### config.mk
export PLATFORM = ihp-sg13g2
export DESIGN_NAME = logic_unit_pipe
export DESIGN_NICKNAME = d
export VERILOG_FILES = /design/src/rtl/logic_pkg.sv /design/src/rtl/logic_func.sv /design/src/rtl/logic_unit_pipe.sv
export SDC_FILE = /design/constraint.sdc
export NUM_CORES = 1
export LEC_CHECK = 0
export BUFFER_PORTS_ARGS = -buffer_cell sg13g2_buf_2
export CORE_ASPECT_RATIO = 1.5
export CORE_MARGIN = 20
export CORE_UTILIZATION = 35
export CTS_CLUSTER_SIZE = 5
export DETAILED_ROUTE_END_ITERATION = 6
export PLACE_DENSITY = 0.65
export SYNTH_ARGS = -nofsm -noshare
export SYNTH_HDL_FRONTEND = slang
export SYNTH_SLANG_ARGS = --single-unit
### constraint.sdc
create_clock -name clk -period 3.9 [get_ports clk]
set_clock_uncertainty 0.1 [all_clocks]
set_input_delay 0.39 -clock clk [delete_from_list [all_inputs] [get_ports clk]]
set_output_delay 0.39 -clock clk [all_outputs]
set_load 0.1 [all_outputs]
### src/rtl/logic_pkg.sv
// Shared definitions for the pipelined logic unit: opcode encoding and default sizing.
package logic_pkg;

  typedef enum logic [2:0] {
    OP_AND   = 3'd0,
    OP_OR    = 3'd1,
    OP_NOTA  = 3'd2,
    OP_NAND  = 3'd3,
    OP_NOR   = 3'd4,
    OP_XOR   = 3'd5,
    OP_XNOR  = 3'd6,
    OP_PASSB = 3'd7
  } op_e;

  localparam int DEF_WIDTH  = 8;
  localparam int DEF_STAGES = 2;
  localparam int DEF_CNT_W  = 16;

endpackage

### src/rtl/logic_func.sv
// Purely combinational opcode-to-result function; shared with the gate block tests.
module logic_func
  import logic_pkg::*;
#(
  parameter int WIDTH = DEF_WIDTH
) (
  input  logic [WIDTH-1:0] a,
  input  logic [WIDTH-1:0] b,
  input  logic [2:0]       op,
  output logic [WIDTH-1:0] y
);

  always_comb begin
    y = '0;
    unique case (op_e'(op))
      OP_AND:   y = a & b;
      OP_OR:    y = a | b;
      OP_NOTA:  y = ~a;
      OP_NAND:  y = ~(a & b);
      OP_NOR:   y = ~(a | b);
      OP_XOR:   y = a ^ b;
      OP_XNOR:  y = ~(a ^ b);
      OP_PASSB: y = b;
    endcase
  end

endmodule

### src/rtl/logic_unit_pipe.sv
// Elastic STAGES-deep pipeline around logic_func, adding zero/parity flags and a
// counter of completed output handshakes.
module logic_unit_pipe
  import logic_pkg::*;
#(
  parameter int WIDTH  = DEF_WIDTH,
  parameter int STAGES = DEF_STAGES,
  parameter int CNT_W  = DEF_CNT_W
) (
  input  logic             clk,
  input  logic             rst,
  input  logic             in_valid,
  output logic             in_ready,
  input  logic [WIDTH-1:0] A,
  input  logic [WIDTH-1:0] B,
  input  logic [2:0]       op,
  output logic             out_valid,
  input  logic             out_ready,
  output logic [WIDTH-1:0] Y,
  output logic             zero,
  output logic             parity,
  output logic [CNT_W-1:0] op_count
);

  logic [WIDTH-1:0]  func_y;
  logic [STAGES-1:0] v_q, v_d, z_q, z_d, p_q, p_d;
  logic [STAGES-1:0] up_v, up_z, up_p, ready;
  logic [WIDTH-1:0]  y_q [STAGES];
  logic [WIDTH-1:0]  y_d [STAGES];
  logic [WIDTH-1:0]  up_y [STAGES];
  logic [CNT_W-1:0]  cnt_q, cnt_d;

  logic_func #(.WIDTH(WIDTH)) u_func (
    .a  (A),
    .b  (B),
    .op (op),
    .y  (func_y)
  );

  // A stage can take new data unless it and every stage after it are full and the
  // consumer is stalling; written flat so there is no combinational ready chain.
  generate
    for (genvar gi = 0; gi < STAGES; gi++) begin : g_stage
      if (gi == 0) begin : g_head
        assign up_v[gi] = in_valid;
        assign up_y[gi] = func_y;
        assign up_z[gi] = ~|func_y;
        assign up_p[gi] = ^func_y;
      end else begin : g_body
        assign up_v[gi] = v_q[gi-1];
        assign up_y[gi] = y_q[gi-1];
        assign up_z[gi] = z_q[gi-1];
        assign up_p[gi] = p_q[gi-1];
      end
      assign ready[gi] = out_ready | ~(&v_q[STAGES-1:gi]);
    end
  endgenerate

  always_comb begin
    v_d = v_q;
    z_d = z_q;
    p_d = p_q;
    y_d = y_q;
    for (int k = 0; k < STAGES; k++) begin
      if (ready[k]) begin
        v_d[k] = up_v[k];
        if (up_v[k]) begin
          y_d[k] = up_y[k];
          z_d[k] = up_z[k];
          p_d[k] = up_p[k];
        end
      end
    end
  end

  always_comb begin
    cnt_d = cnt_q;
    if (out_valid && out_ready) begin
      cnt_d = cnt_q + CNT_W'(1);
    end
  end

  always_ff @(posedge clk) begin
    if (rst) begin
      v_q   <= '0;
      z_q   <= '0;
      p_q   <= '0;
      cnt_q <= '0;
      for (int k = 0; k < STAGES; k++) begin
        y_q[k] <= '0;
      end
    end else begin
      v_q   <= v_d;
      z_q   <= z_d;
      p_q   <= p_d;
      y_q   <= y_d;
      cnt_q <= cnt_d;
    end
  end

  assign in_ready  = ready[0];
  assign out_valid = v_q[STAGES-1];
  assign Y         = y_q[STAGES-1];
  assign zero      = z_q[STAGES-1];
  assign parity    = p_q[STAGES-1];
  assign op_count  = cnt_q;

endmodule

# Word-level counts from Yosys, hierarchy flattened
# Index checks and enable logic that the tools add are counted.
# totals
output_inout_bits	28
ff_bits	38
# op_classes
add_sub_neg	1
n_mux	1
bitwise_logic	11
n_reduce_logical	8
eq_ne	7
# op_table
cell	count
8-bit one-hot mux with 8 select lines	1
8-bit NOT	4
16-bit by 1-bit adder with 16-bit output, second input constant	1
3-bit equality test, second input constant	4
8-bit AND	1
8-bit OR	1
8-bit OR reduction	1
8-bit XOR reduction	1
8-bit XOR	1
3-bit by 2-bit equality test with 1-bit output, second input constant	2
2-bit AND reduction	3
3-bit by 1-bit equality test with 1-bit output, second input constant	1
3-bit zero test	1
1-bit NOT	2
1-bit OR	2
1-bit logical AND	1
1-bit zero test	1

# Logic depth before layout (Yosys ltp)
# Gate-level depths: netlist of run 1.
# logic_depth
ltp_word	5
mapped_depth	9
depth_no_buf	7

# Modules after synthesis
# Synthesis of run 1 repeated with hierarchy kept, for this count alone.
# hier_totals
cells_unflattened	243
area_unflattened_um2	4046.1
# modules_own_cells
mod	cells_each	seq_area_each_um2	area_each_um2	instances
logic_unit_pipe	186	1861.6	3224.2	1
logic_func	57	0.0	821.9	1

# Least setup slack after synthesis of run 1
# Ideal clock, no wire load.
# synth_path
path_type	register -> register
from	register v_q[1]
to	register cnt_q[15] (netlist: op_count[15])
t_arrival_ns	1.594
path_slack_ns	2.082
required_time_ns	3.676
stages_incl_launch_ff	8
synth_period_minus_slack_ns	1.818
path_buffers	0
cell_sequence	dfrbpq_1 -> and4_2 -> nand4_1 -> nor3_2 -> and2_2 -> nand4_1 -> xor2_1 -> nor2_1
# synth_via
elab_chain_len	1
# synth_lines
element	line_no	rtl
start, declared	logic_unit_pipe.sv:26	logic [STAGES-1:0] v_q, v_d, z_q, z_d, p_q, p_d;
start signal, assigned	logic_unit_pipe.sv:93	v_q <= v_d;
1-bit logical AND	logic_unit_pipe.sv:78	if (out_valid && out_ready) begin
end signal, assigned	logic_unit_pipe.sv:97	cnt_q <= cnt_d;
end, declared	logic_unit_pipe.sv:31	logic [CNT_W-1:0] cnt_q, cnt_d;
# No other way between the ends.
# A chain may end at the register's enable or synchronous reset.

# Worst setup path in the final report of run 1
# layout_path
from	input op[0]
to	register p_q[0]
# layout_via
elab_chain_len	3
elab_cells_between_ends	10
# layout_lines
element	line_no	rtl
start, declared	logic_unit_pipe.sv:16	input logic [2:0] op,
3-bit equality test (tied with other cells)	logic_func.sv:15	unique case (op_e'(op))
8-bit one-hot mux with 8 select lines *	logic_func.sv:15	
8-bit XOR reduction *	logic_unit_pipe.sv:48	assign up_p[gi] = ^func_y;
end signal, assigned	logic_unit_pipe.sv:95	p_q <= p_d;
end, declared	logic_unit_pipe.sv:26	
# Every way passes the cells marked *; elsewhere a longest branch is shown, timed or not.

==> qor.yml, run 1 <==
firstDrtPassIters: 4
outcome: "completed"
core_area_um2: 11200
pwr-share-comb: 0.128
antenna_left: 0
ys_seq_area_frac: 0.461
slowest_stage: "nand4_1"
cts_htree_levels: 3
finalSetupTns_ps: 0
rsz0062_at_grt: "no"
netSwitchingPower_mw: 0.157
setup_viol: 0
place.gp.congestion: 0.512
initial_core_util: 0.360
pwr-share-seq: 0.664
dieWidth_um: 128
holdWs_ps: 197
finalPower_mw: 0.826
cpPeakStageDelay_ps: 210
pwr_density_cell_nw_per_um2: 168
drv_cap: 0
path_common_cell: "xnor2_1"
numPortBuffers: 50
drt-total-wl_mm: 7.38
grt_overflow: 0
whs_path_depth: 2
fillCellCount: 700
crit_type: "in2reg"
syn_area_um2: 4040
r2r_cells: 7
vias_per_cell: 5.32
insertion_delay_ps: 230
grt_pass1_wl_mm: 11.8
synthCells: 273
leakagePower_nw: 412
wl_per_cell_um: 19.6
clk_pin_slew_ps: 40
cts_root_buf: "buf_4"
dieArea_um2: 21900
slew_viol_final: 0
period_minus_slack_ps: 1580
grt_antenna_before_repair: 0
initialDrtViolationCount: 59
final_net_count: 399
cts_tree: "done"
syn_to_final_growth_pct: 21.6
drc_errors: 0
numCtsBuffers: 9
cts_sinks: 38
fmax_mhz: 632
cts_hold_buf: 0
ys_ff_latch: 38
rows: 34
antenna_cells: 0
post_cts_resized: 0
grt_pass1_vias: 2043
ys_types: 27
hold_viol_final: 0
critPathMaxFanout: 8
hold_path.class: "reg2reg"
clockBufferDepth: 2
crit_arrival_ps: 1590
drive_above_1_share: 0.170
crit_chain: "buf_2, buf_1, buf_1, or2_1, nand4_1, nand4_1, xnor2_1, xnor2_1, xnor2_1, a21oi_1"
endpoint_kind: "flop"
die_h_um: 172
ys.warnings.count: 1
postCtsSetupRepairBufs: 0
io_pins: 51
post-route-period-util: 0.405
sw_frac_of_total: 0.190
place.detailed.hpwl_mm: 5.91
gr-usage-all-layers: 0.0483
nWellTaps: 0
vdd_drop_max_v: 0.000551
post_synth.cell_area_avg_um2: 14.8
p_int_mw: 0.668
vias: 2001
drv_fanout: 0
grt_max_degree: 9
timing_worst_slew_pin_value_ps: 238
timing.slew.headroom: 0.905
cp.required_ps: 3900
p_clk_frac: 0.209
worstSetupStartpointType: "input port"
==> synth_stat cells (all sizes together) <==
cell type   n  area [um^2]
a21oi      14          127
a22oi      16          174
and2        3         29.0
and3        1         12.7
and4        1         16.3
buf        12          114
dfrbpq     38         1860
inv        13         70.8
nand2      38          276
nand2b      1         9.07
nand3       4         36.3
nand4      27          294
nor2       42          305
nor2b      18          171
nor3        9         88.9
nor4        2         21.8
o21ai       1         9.07
or2         9         81.6
tiehi       1         7.26
xnor2      13          189
xor2       10          145
==> cell families (layout without fill, tap and decap cells) <==
kind of cell	count (synthesis)	count (layout)	share of synthesized area
other	1	38	0.00180
DFF	38	38	0.461
and+or+nand+nor	155	155	0.332
buffers and inverters	25	91	0.0458
xor gates and xnor gates	23	23	0.0827
AOI/OAI and AO/OA	31	31	0.0767
==> final timing paths <==
check,from,endpoint,slack [ps]
max,op[0],p_q[0],2320
min,up_y[6],Y[6],200
max reg2reg,v_q[1],op_count[15],2350
min reg2reg,up_y[6],Y[6],200
==> layout make-up <==
type | instances | area [um^2] | share of cell area
Tie cell | 38 | 276 | 0.0562
Clock buffer | 9 | 131 | 0.0266
Clock inverter | 2 | 10.9 | 0.00222
Multi-Input combinational cell | 209 | 1980 | 0.404
Inverter | 13 | 70.8 | 0.0144
Timing Repair Buffer | 67 | 577 | 0.117
Sequential cell | 38 | 1860 | 0.379
==> layer usage <==
metal	global-route usage	wire length [um]	up-vias
Metal5	0	0	-
Metal4	0	66	0
Metal3	0.0705	3210	21
Metal2	0.130	4100	852
Metal1	-	-	1128
==> critical path, delay by kind of cell <==
family | cells | cell delay, ps
buffers and inverters | 3 | 350
xor gates and xnor gates | 3 | 380
AOI/OAI and AO/OA | 1 | 70
and+or+nand+nor | 3 | 390
==> power groups by stage <==
stage	logic [mW]	registers, mW	clock network [mW]
floorplan	0.0619	0.568	0
finish	0.105	0.548	0.172
CTS	0.106	0.548	0.177
global placement	0.104	0.554	0
global route	0.116	0.549	0.192
detailed placement	0.105	0.554	0
==> placed cells by master, fill, tap and decap left out, drive strengths merged <==
cell type | netlist | layout
a21oi | 14 | 14
a22oi | 16 | 16
and2 | 3 | 3
and3 | 1 | 1
and4 | 1 | 1
buf | 12 | 76
dfrbpq | 38 | 38
inv | 13 | 15
nand2 | 38 | 38
nand2b | 1 | 1
nand3 | 4 | 4
nand4 | 27 | 27
nor2 | 42 | 42
nor2b | 18 | 18
nor3 | 9 | 9
nor4 | 2 | 2
o21ai | 1 | 1
or2 | 9 | 9
tiehi | 1 | 38
xnor2 | 13 | 13
xor2 | 10 | 10
==> registers in the layout, summed over array words and instances (netlist names) <==
signal and count:
p_q 2, Y 8, v_q 2, op_count 16, up_y 8, z_q 2
==> through the flow <==
stage,instances,instance area [um^2],setup WS (ps),utilization
floorplan,310,4310,2080,-
global placement,365,4770,2090,0.425
CTS,376,4910,2300,0.437
finish,376,4910,2320,0.437
detailed placement,365,4770,2070,0.425
global route,376,4910,2200,0.437
(Power assumes the default switching activity.)
==> inputs of run 2 (changes only) <==
clock period = 1.5 ns   (was 3.9 ns; I/O delays follow)
==> run 2 against run 1 <==
- routed wire length rose by 1.6%
- first-iteration DRC count increased by 81%
- total power rose to 2.7 times the previous value
- setup slack worse by 2200 ps
- global-route usage about the same
- highest routed layer unchanged
- largest power group unchanged
- via count grew 2.3%
- final cell count up 4.8%
- combinational power rose to 2.7 times the previous value
- register-to-register slack worse by 2300 ps
- sequential power grew to 2.6 times the previous value
==> qor.yml, run 2 (synthesis gave the netlist of run 1 again) <==
outcome: "completed"  # unchanged
antenna_left: 0  # unchanged
dieArea_um2: 21900  # unchanged
numPortBuffers: 50  # unchanged
place.gp.congestion: 0.521  # was 0.512
post-route-period-util: 0.945
drc_errors: 0  # unchanged
final_cell_mix: "50 x buf_2, 42 x nor2_1, 38 x tiehi, 38 x nand2_1, 35 x dfrbpq_1"  # was 50 x buf_2, 42 x nor2_1, 38 x dfrbpq_1, 38 x tiehi, 38 x nand2_1
drv_fanout: 0  # unchanged
worstSetupStartpointType: "flop"  # was input port
rows: 34  # unchanged
cp.required_ps: 1500  # was 3900 ps
firstDrtPassIters: 4  # unchanged
largest_register_ffs: 16  # unchanged
hold_path.class: "in2reg"  # was reg2reg
syn_to_final_growth_pct: 25.8  # was 21.6%
setup_viol: 0  # unchanged
grt_overflow: 0  # unchanged
critPathMaxFanout: 4  # was 8
vias_per_cell: 5.20  # was 5.32
fmax_mhz: 705
dieWidth_um: 128  # unchanged
wl_per_cell_um: 19.0  # was 19.6 um
cts_root_buf: "buf_4"  # unchanged
grt_pass1_wl_mm: 11.8  # about the same
drv_cap: 0  # unchanged
timing_worst_slew_pin_value_ps: 219  # was 238 ps
initial_core_util: 0.360  # unchanged
post-place-ws_ps: -13.2  # was 2070 ps
fin_cells: 394  # was 376
whs_path_depth: 4  # was 2
final_net_count: 412  # was 399
core_area_um2: 11200  # unchanged
numCtsBuffers: 9  # unchanged
insertion_delay_ps: 220  # was 230 ps
cts_htree_levels: 3  # unchanged
slew_viol_final: 0  # unchanged
drt-total-wl_mm: 7.49  # was 7.38 mm
fin_ws_ps: 82.2  # was 2320 ps
die_h_um: 172  # unchanged
post_cts_resized: 0  # unchanged
pwr_density_cell_nw_per_um2: 434  # was 168 nW/um^2
crit_arrival_ps: 1410  # was 1590 ps
io_pins: 51  # unchanged
hold_viol_final: 0  # unchanged
clockBufferDepth: 2  # unchanged
crit_type: "reg2reg"  # was in2reg
rsz0062_at_grt: "no"  # unchanged
clk_pin_slew_ps: 40  # about the same
gr-usage-all-layers: 0.0480  # was 0.0483
r2r_slack_ps: 80  # was 2350 ps
antenna_cells: 0  # unchanged
final_common_cell: "buf_2"  # unchanged
placedCellCount: 371  # was 365
grt_max_degree: 9  # unchanged
period_minus_slack_ps: 1420
nWellTaps: 0  # unchanged
grt_antenna_before_repair: 0  # unchanged
r2r_cells: 7  # unchanged
holdWs_ps: 94.4  # was 197 ps
endpoint_kind: "flop"  # unchanged
timing.slew.headroom: 0.913  # was 0.905
cts_sinks: 38  # unchanged
utilization: 0.453  # was 0.437
leakagePower_nw: 400  # was 412 nW
vias: 2048  # was 2001
vdd_drop_max_v: 0.00203  # was 0.000551 V
grt_pass1_vias: 2059  # was 2043
place.detailed.hpwl_mm: 6.05  # was 5.91 mm
initialDrtViolationCount: 107  # was 59
drive_above_1_share: 0.178  # was 0.170
cts_tree: "done"  # unchanged
[run 2: per-layer routing]
layer   GRT usage  vias up  wire length (um)
Metal3     0.0710       32              3300
Metal4          0        0                88
Metal2      0.128      857              4110
Metal1          -     1159                 -
Metal5          0        -                 0
[run 2: timing repair]
| action | in CTS | in global routing |
|---|---|---|
| setup buffers | 0 | 5 |
| endpoints found under the hold margin | 2 | 0 |
| pin swaps | 1 | 5 |
| hold buffers | 2 | 0 |
| endpoints found under the setup margin | 1 | 1 |
[run 2: report_power, final]
| part | internal, mW | total [mW] | switching, mW |
|---|---|---|---|
| Clock | 0.261 | 0.496 | 0.234 |
| Sequential | 1.41 | 1.43 | 0.0116 |
| Combinational | 0.109 | 0.285 | 0.176 |
[run 2: per-stage QoR]
stage	instance area (um^2)	setup TNS [ps]	total power [mW]
final	5080	0	2.21
after global routing	5080	0	2.29
after CTS	5050	0	2.22
after detailed placement	4840	-13.2	1.72
after global placement	4840	0	1.72
after floorplan	4310	-207	1.64
[run 2: worst paths after layout]
check	end	start
min	op_count[0]	out_ready
max reg2reg	op_count[15]	op_count[0]
min reg2reg	p_q[1]	p_q[0]
max	op_count[15]	op_count[0]
[run 2: final cells by class]
cell class,instances,area (um^2)
multi-input cells,209,1990
inverters,13,70.8
clock inverters,2,10.9
tie cells,38,276
repair buffers,80,704
flip-flops and latches,38,1870
fillers,707,6150
clock buffers,14,167
[run 2: critical path: stages (launching register included)]
cell      delay, ps
dfrbpq_2        200
and4_2          200
nand4_1         170
nor3_2          150
and2_2          140
nand4_1         130
xor2_1          140
nor2_1           70
==> inputs of run 3 (changes only) <==
ABC_AREA = 1   (was unset)
==> run 3 against run 2 <==
- count of clock-buffer cells in the layout down 1
- die area rose by 4.8%
- critical path depth grew 3
- fmax is essentially flat
- hold slack worse by 70 ps
- synthesized cell count is 26% higher
- sequential share of layout area decreased by 1.9 points
- global-route usage is 0.34 points higher
- first-iteration DRC count fell by 4.7%
- final cell count is 18% higher
- area after synthesis up 6.7%
- critical endpoint unchanged
==> qor.yml, run 3 <==
final_cell_mix: "80 x nand2_1, 55 x inv_1, 54 x buf_2, 41 x nor2_1, 40 x o21ai_1"  # was 50 x buf_2, 42 x nor2_1, 38 x tiehi, 38 x nand2_1, 35 x dfrbpq_1
largest_register_ffs: 16  # unchanged
endpoint: "op_count[15]"  # unchanged
drv_fanout: 0  # unchanged
yosysTopAreaCellShare: 0.432  # was 0.461
drt-total-wl_mm: 8.16  # was 7.49 mm
dieArea_um2: 23000  # was 21900 um^2
final_common_cell: "nand2_1"  # was buf_2
antenna_left: 0  # unchanged
rows: 35  # was 34
grt_antenna_before_repair: 0  # unchanged
timing.slew.headroom: 0.870  # was 0.913
numCtsBuffers: 9  # unchanged
period_minus_slack_ps: 1420  # about the same
timing_worst_slew_pin_value_ps: 326  # was 219 ps
post_cts_resized: 0  # unchanged
critPathMaxFanout: 4  # unchanged
outcome: "completed"  # unchanged
initialDrtViolationCount: 102  # was 107
path_delay_family: "simple AND/OR/NAND/NOR gates"  # unchanged
r2r_slack_ps: 80  # about the same
firstDrtPassIters: 4  # unchanged
vias_per_cell: 5.15  # was 5.20
place.gp.congestion: 0.522  # was 0.521
cpPeakStageDelay_ps: 200  # about the same
cts_htree_levels: 3  # unchanged
vias: 2395  # was 2048
whs_path_depth: 3  # was 4
gr-usage-all-layers: 0.0514  # was 0.0480
rr_startpoint: "v_q[1]"  # was op_count[0]
worstSetupStartpoint: "v_q[1]"  # was op_count[0]
drv_cap: 0  # unchanged
post_synth.cell_area_avg_um2: 12.5  # was 14.8 um^2
grt_overflow: 0  # unchanged
initial_core_util: 0.361  # was 0.360
pwr_density_cell_nw_per_um2: 422  # was 434 nW/um^2
ys_ff_latch: 38  # unchanged
crit_type: "reg2reg"  # unchanged
grt_pass1_vias: 2346  # was 2059
vdd_drop_max_v: 0.00496  # was 0.00203 V
core_area_um2: 11900  # was 11200 um^2
synth_ff_type: "dfrbpq_1"  # unchanged
post-route-period-util: 0.945  # about the same
clk_pin_slew_ps: 40  # about the same
crit_arrival_ps: 1430  # was 1410 ps
numPortBuffers: 50  # unchanged
endpoint_kind: "flop"  # unchanged
ys.warnings.count: 1  # unchanged
wl_per_cell_um: 17.5  # was 19.0 um
synthCells: 344  # was 273
r2r_cells: 10  # was 7
synth.most_common_cell: "nand2_1"  # was nor2_1
grt_max_degree: 9  # unchanged
worstSetupStartpointType: "flop"  # unchanged
slowest_stage: "dfrbpq_2"  # unchanged
cts_sinks: 38  # unchanged
place.detailed.hpwl_mm: 6.76  # was 6.05 mm
io_pins: 51  # unchanged
ys_seq_area_frac: 0.432  # was 0.461
rsz0062_at_grt: "yes"  # was no
holdWs_ps: 24.3  # was 94.4 ps
fmax_mhz: 705  # about the same
nWellTaps: 0  # unchanged
path_depth: 10  # was 7
fin_ws_ps: 81.8  # was 82.2 ps
slew_viol_final: 0  # unchanged
placedCellCount: 446  # was 371
cts_tree: "done"  # unchanged
insertion_delay_ps: 230  # was 220 ps
hold_path.class: "in2reg"  # unchanged
synthTopCellsByCount: "80 x nand2_1, 53 x inv_1, 41 x nor2_1"  # was 42 x nor2_1, 38 x dfrbpq_1, 38 x nand2_1
crit_chain: "nand2_2, nor2_2, nand4_1, nor3_2, nand4_1, buf_2, nor3_2, nand3_1, nand2b_2, nor2b_2"  # was and4_2, nand4_1, nor3_2, and2_2, nand4_1, xor2_1, nor2_1
synth_area_leaders: "dfrbpq_1 43%, nand2_1 13%, o21ai_1 8.4%"  # was dfrbpq_1 46%, nor2_1 7.5%, nand4_1 7.3%
drive_above_1_share: 0.178  # about the same
cp.required_ps: 1510  # was 1500 ps
clockBufferDepth: 2  # unchanged
syn_area_um2: 4310  # was 4040 um^2
cp_num_buf_inv: 1  # was 0
cts_root_buf: "buf_4"  # unchanged
final_net_count: 484  # was 412
syn_to_final_growth_pct: 24.7  # was 25.8%
hold_viol_final: 0  # unchanged
antenna_cells: 0  # unchanged
die_h_um: 176  # was 172 um
setup_viol: 0  # unchanged
dieWidth_um: 131  # was 128 um
drc_errors: 0  # unchanged
grt_pass1_wl_mm: 13.3  # was 11.8 mm
finalSetupTns_ps: 0  # unchanged
r2r_end: "op_count[15]"  # unchanged
leakagePower_nw: 425  # was 400 nW
fin_cells: 465  # was 394
synth_top_cell_by_area: "dfrbpq_1"  # unchanged
utilization: 0.450  # was 0.453
ys_types: 22  # was 27
post-place-ws_ps: -54.5  # was -13.2 ps
==> run 3: cell count changes after synthesis, sizes merged, moves of 4 or more <==
cell and delta:
a21oi +14, a22oi -16, inv +40, nand2 +45, nand2b +4, nand4 -23, nor2b -13, nor3 +11
o21ai +39, or2 -9, xnor2 -8, xor2 -8
==> run 3: how the worst min path moves through the flow <==
stage,to,start,slack (ps)
after floorplan,v_q[0],in_valid,170
after global placement,Y[6],Y[6],180
after detailed placement,p_q[1],p_q[1],180
after CTS,v_q[0],in_valid,20
after global routing,v_q[0],in_valid,20
final,v_q[0],in_valid,20
==> run 3: per-layer routing <==
| layer | part of all wire | wire length [um] | vias up | track usage |
|---|---|---|---|---|
| Metal4 | 0.032 | 257 | 0 | 0.000416 |
| Metal3 | 0.40 | 3240 | 60 | 0.0699 |
| Metal1 | - | - | 1322 | - |
| Metal5 | 0 | 0 | - | 0 |
| Metal2 | 0.57 | 4660 | 1013 | 0.146 |
==> run 3: layout make-up <==
type                       instances  area (um^2)
timing repair buffer              78          680
multi-input combinational        243         2080
fill                             782         6570
inverter                          53          288
sequential                        38         1870
clock buffer                      13          160
clock inverter                     2         10.9
tie                               38          276
==> run 3: per-stage QoR <==
step                      power [mW]  area (um^2)
after floorplan                 1.71         4590
after global placement          1.79         5160
after detailed placement        1.80         5160
after CTS                       2.29         5350
after global routing            2.37         5370
final                           2.27         5370
==> run 3: worst min-delay path, cell delays in order <==
cell     delay (ps)
buf_2            60
inv_1            40
a21oi_1          60
==> run 3: cells by family (layout without fill, tap and decap cells) <==
logic type | after synthesis | in the layout | synth area share
other cells | 1 | 38 | 0.00168
buf+inv | 62 | 146 | 0.0825
xor+xnor | 7 | 7 | 0.0236
simple gates | 168 | 168 | 0.317
compound gates | 68 | 68 | 0.143
flops | 38 | 38 | 0.432
==> run 3: repair_timing <==
action,4_1_cts,5_1_grt
setup buffers,0,3
hold buffers,1,0
endpoints found under the setup margin,0,3
hold endpoints to repair,2,0
==> run 3: power by group <==
group	total [mW]	internal [mW]	switching [mW]
combinational	0.344	0.109	0.235
sequential	1.44	1.42	0.0148
clock	0.486	0.253	0.233
total	2.27	1.79	0.482
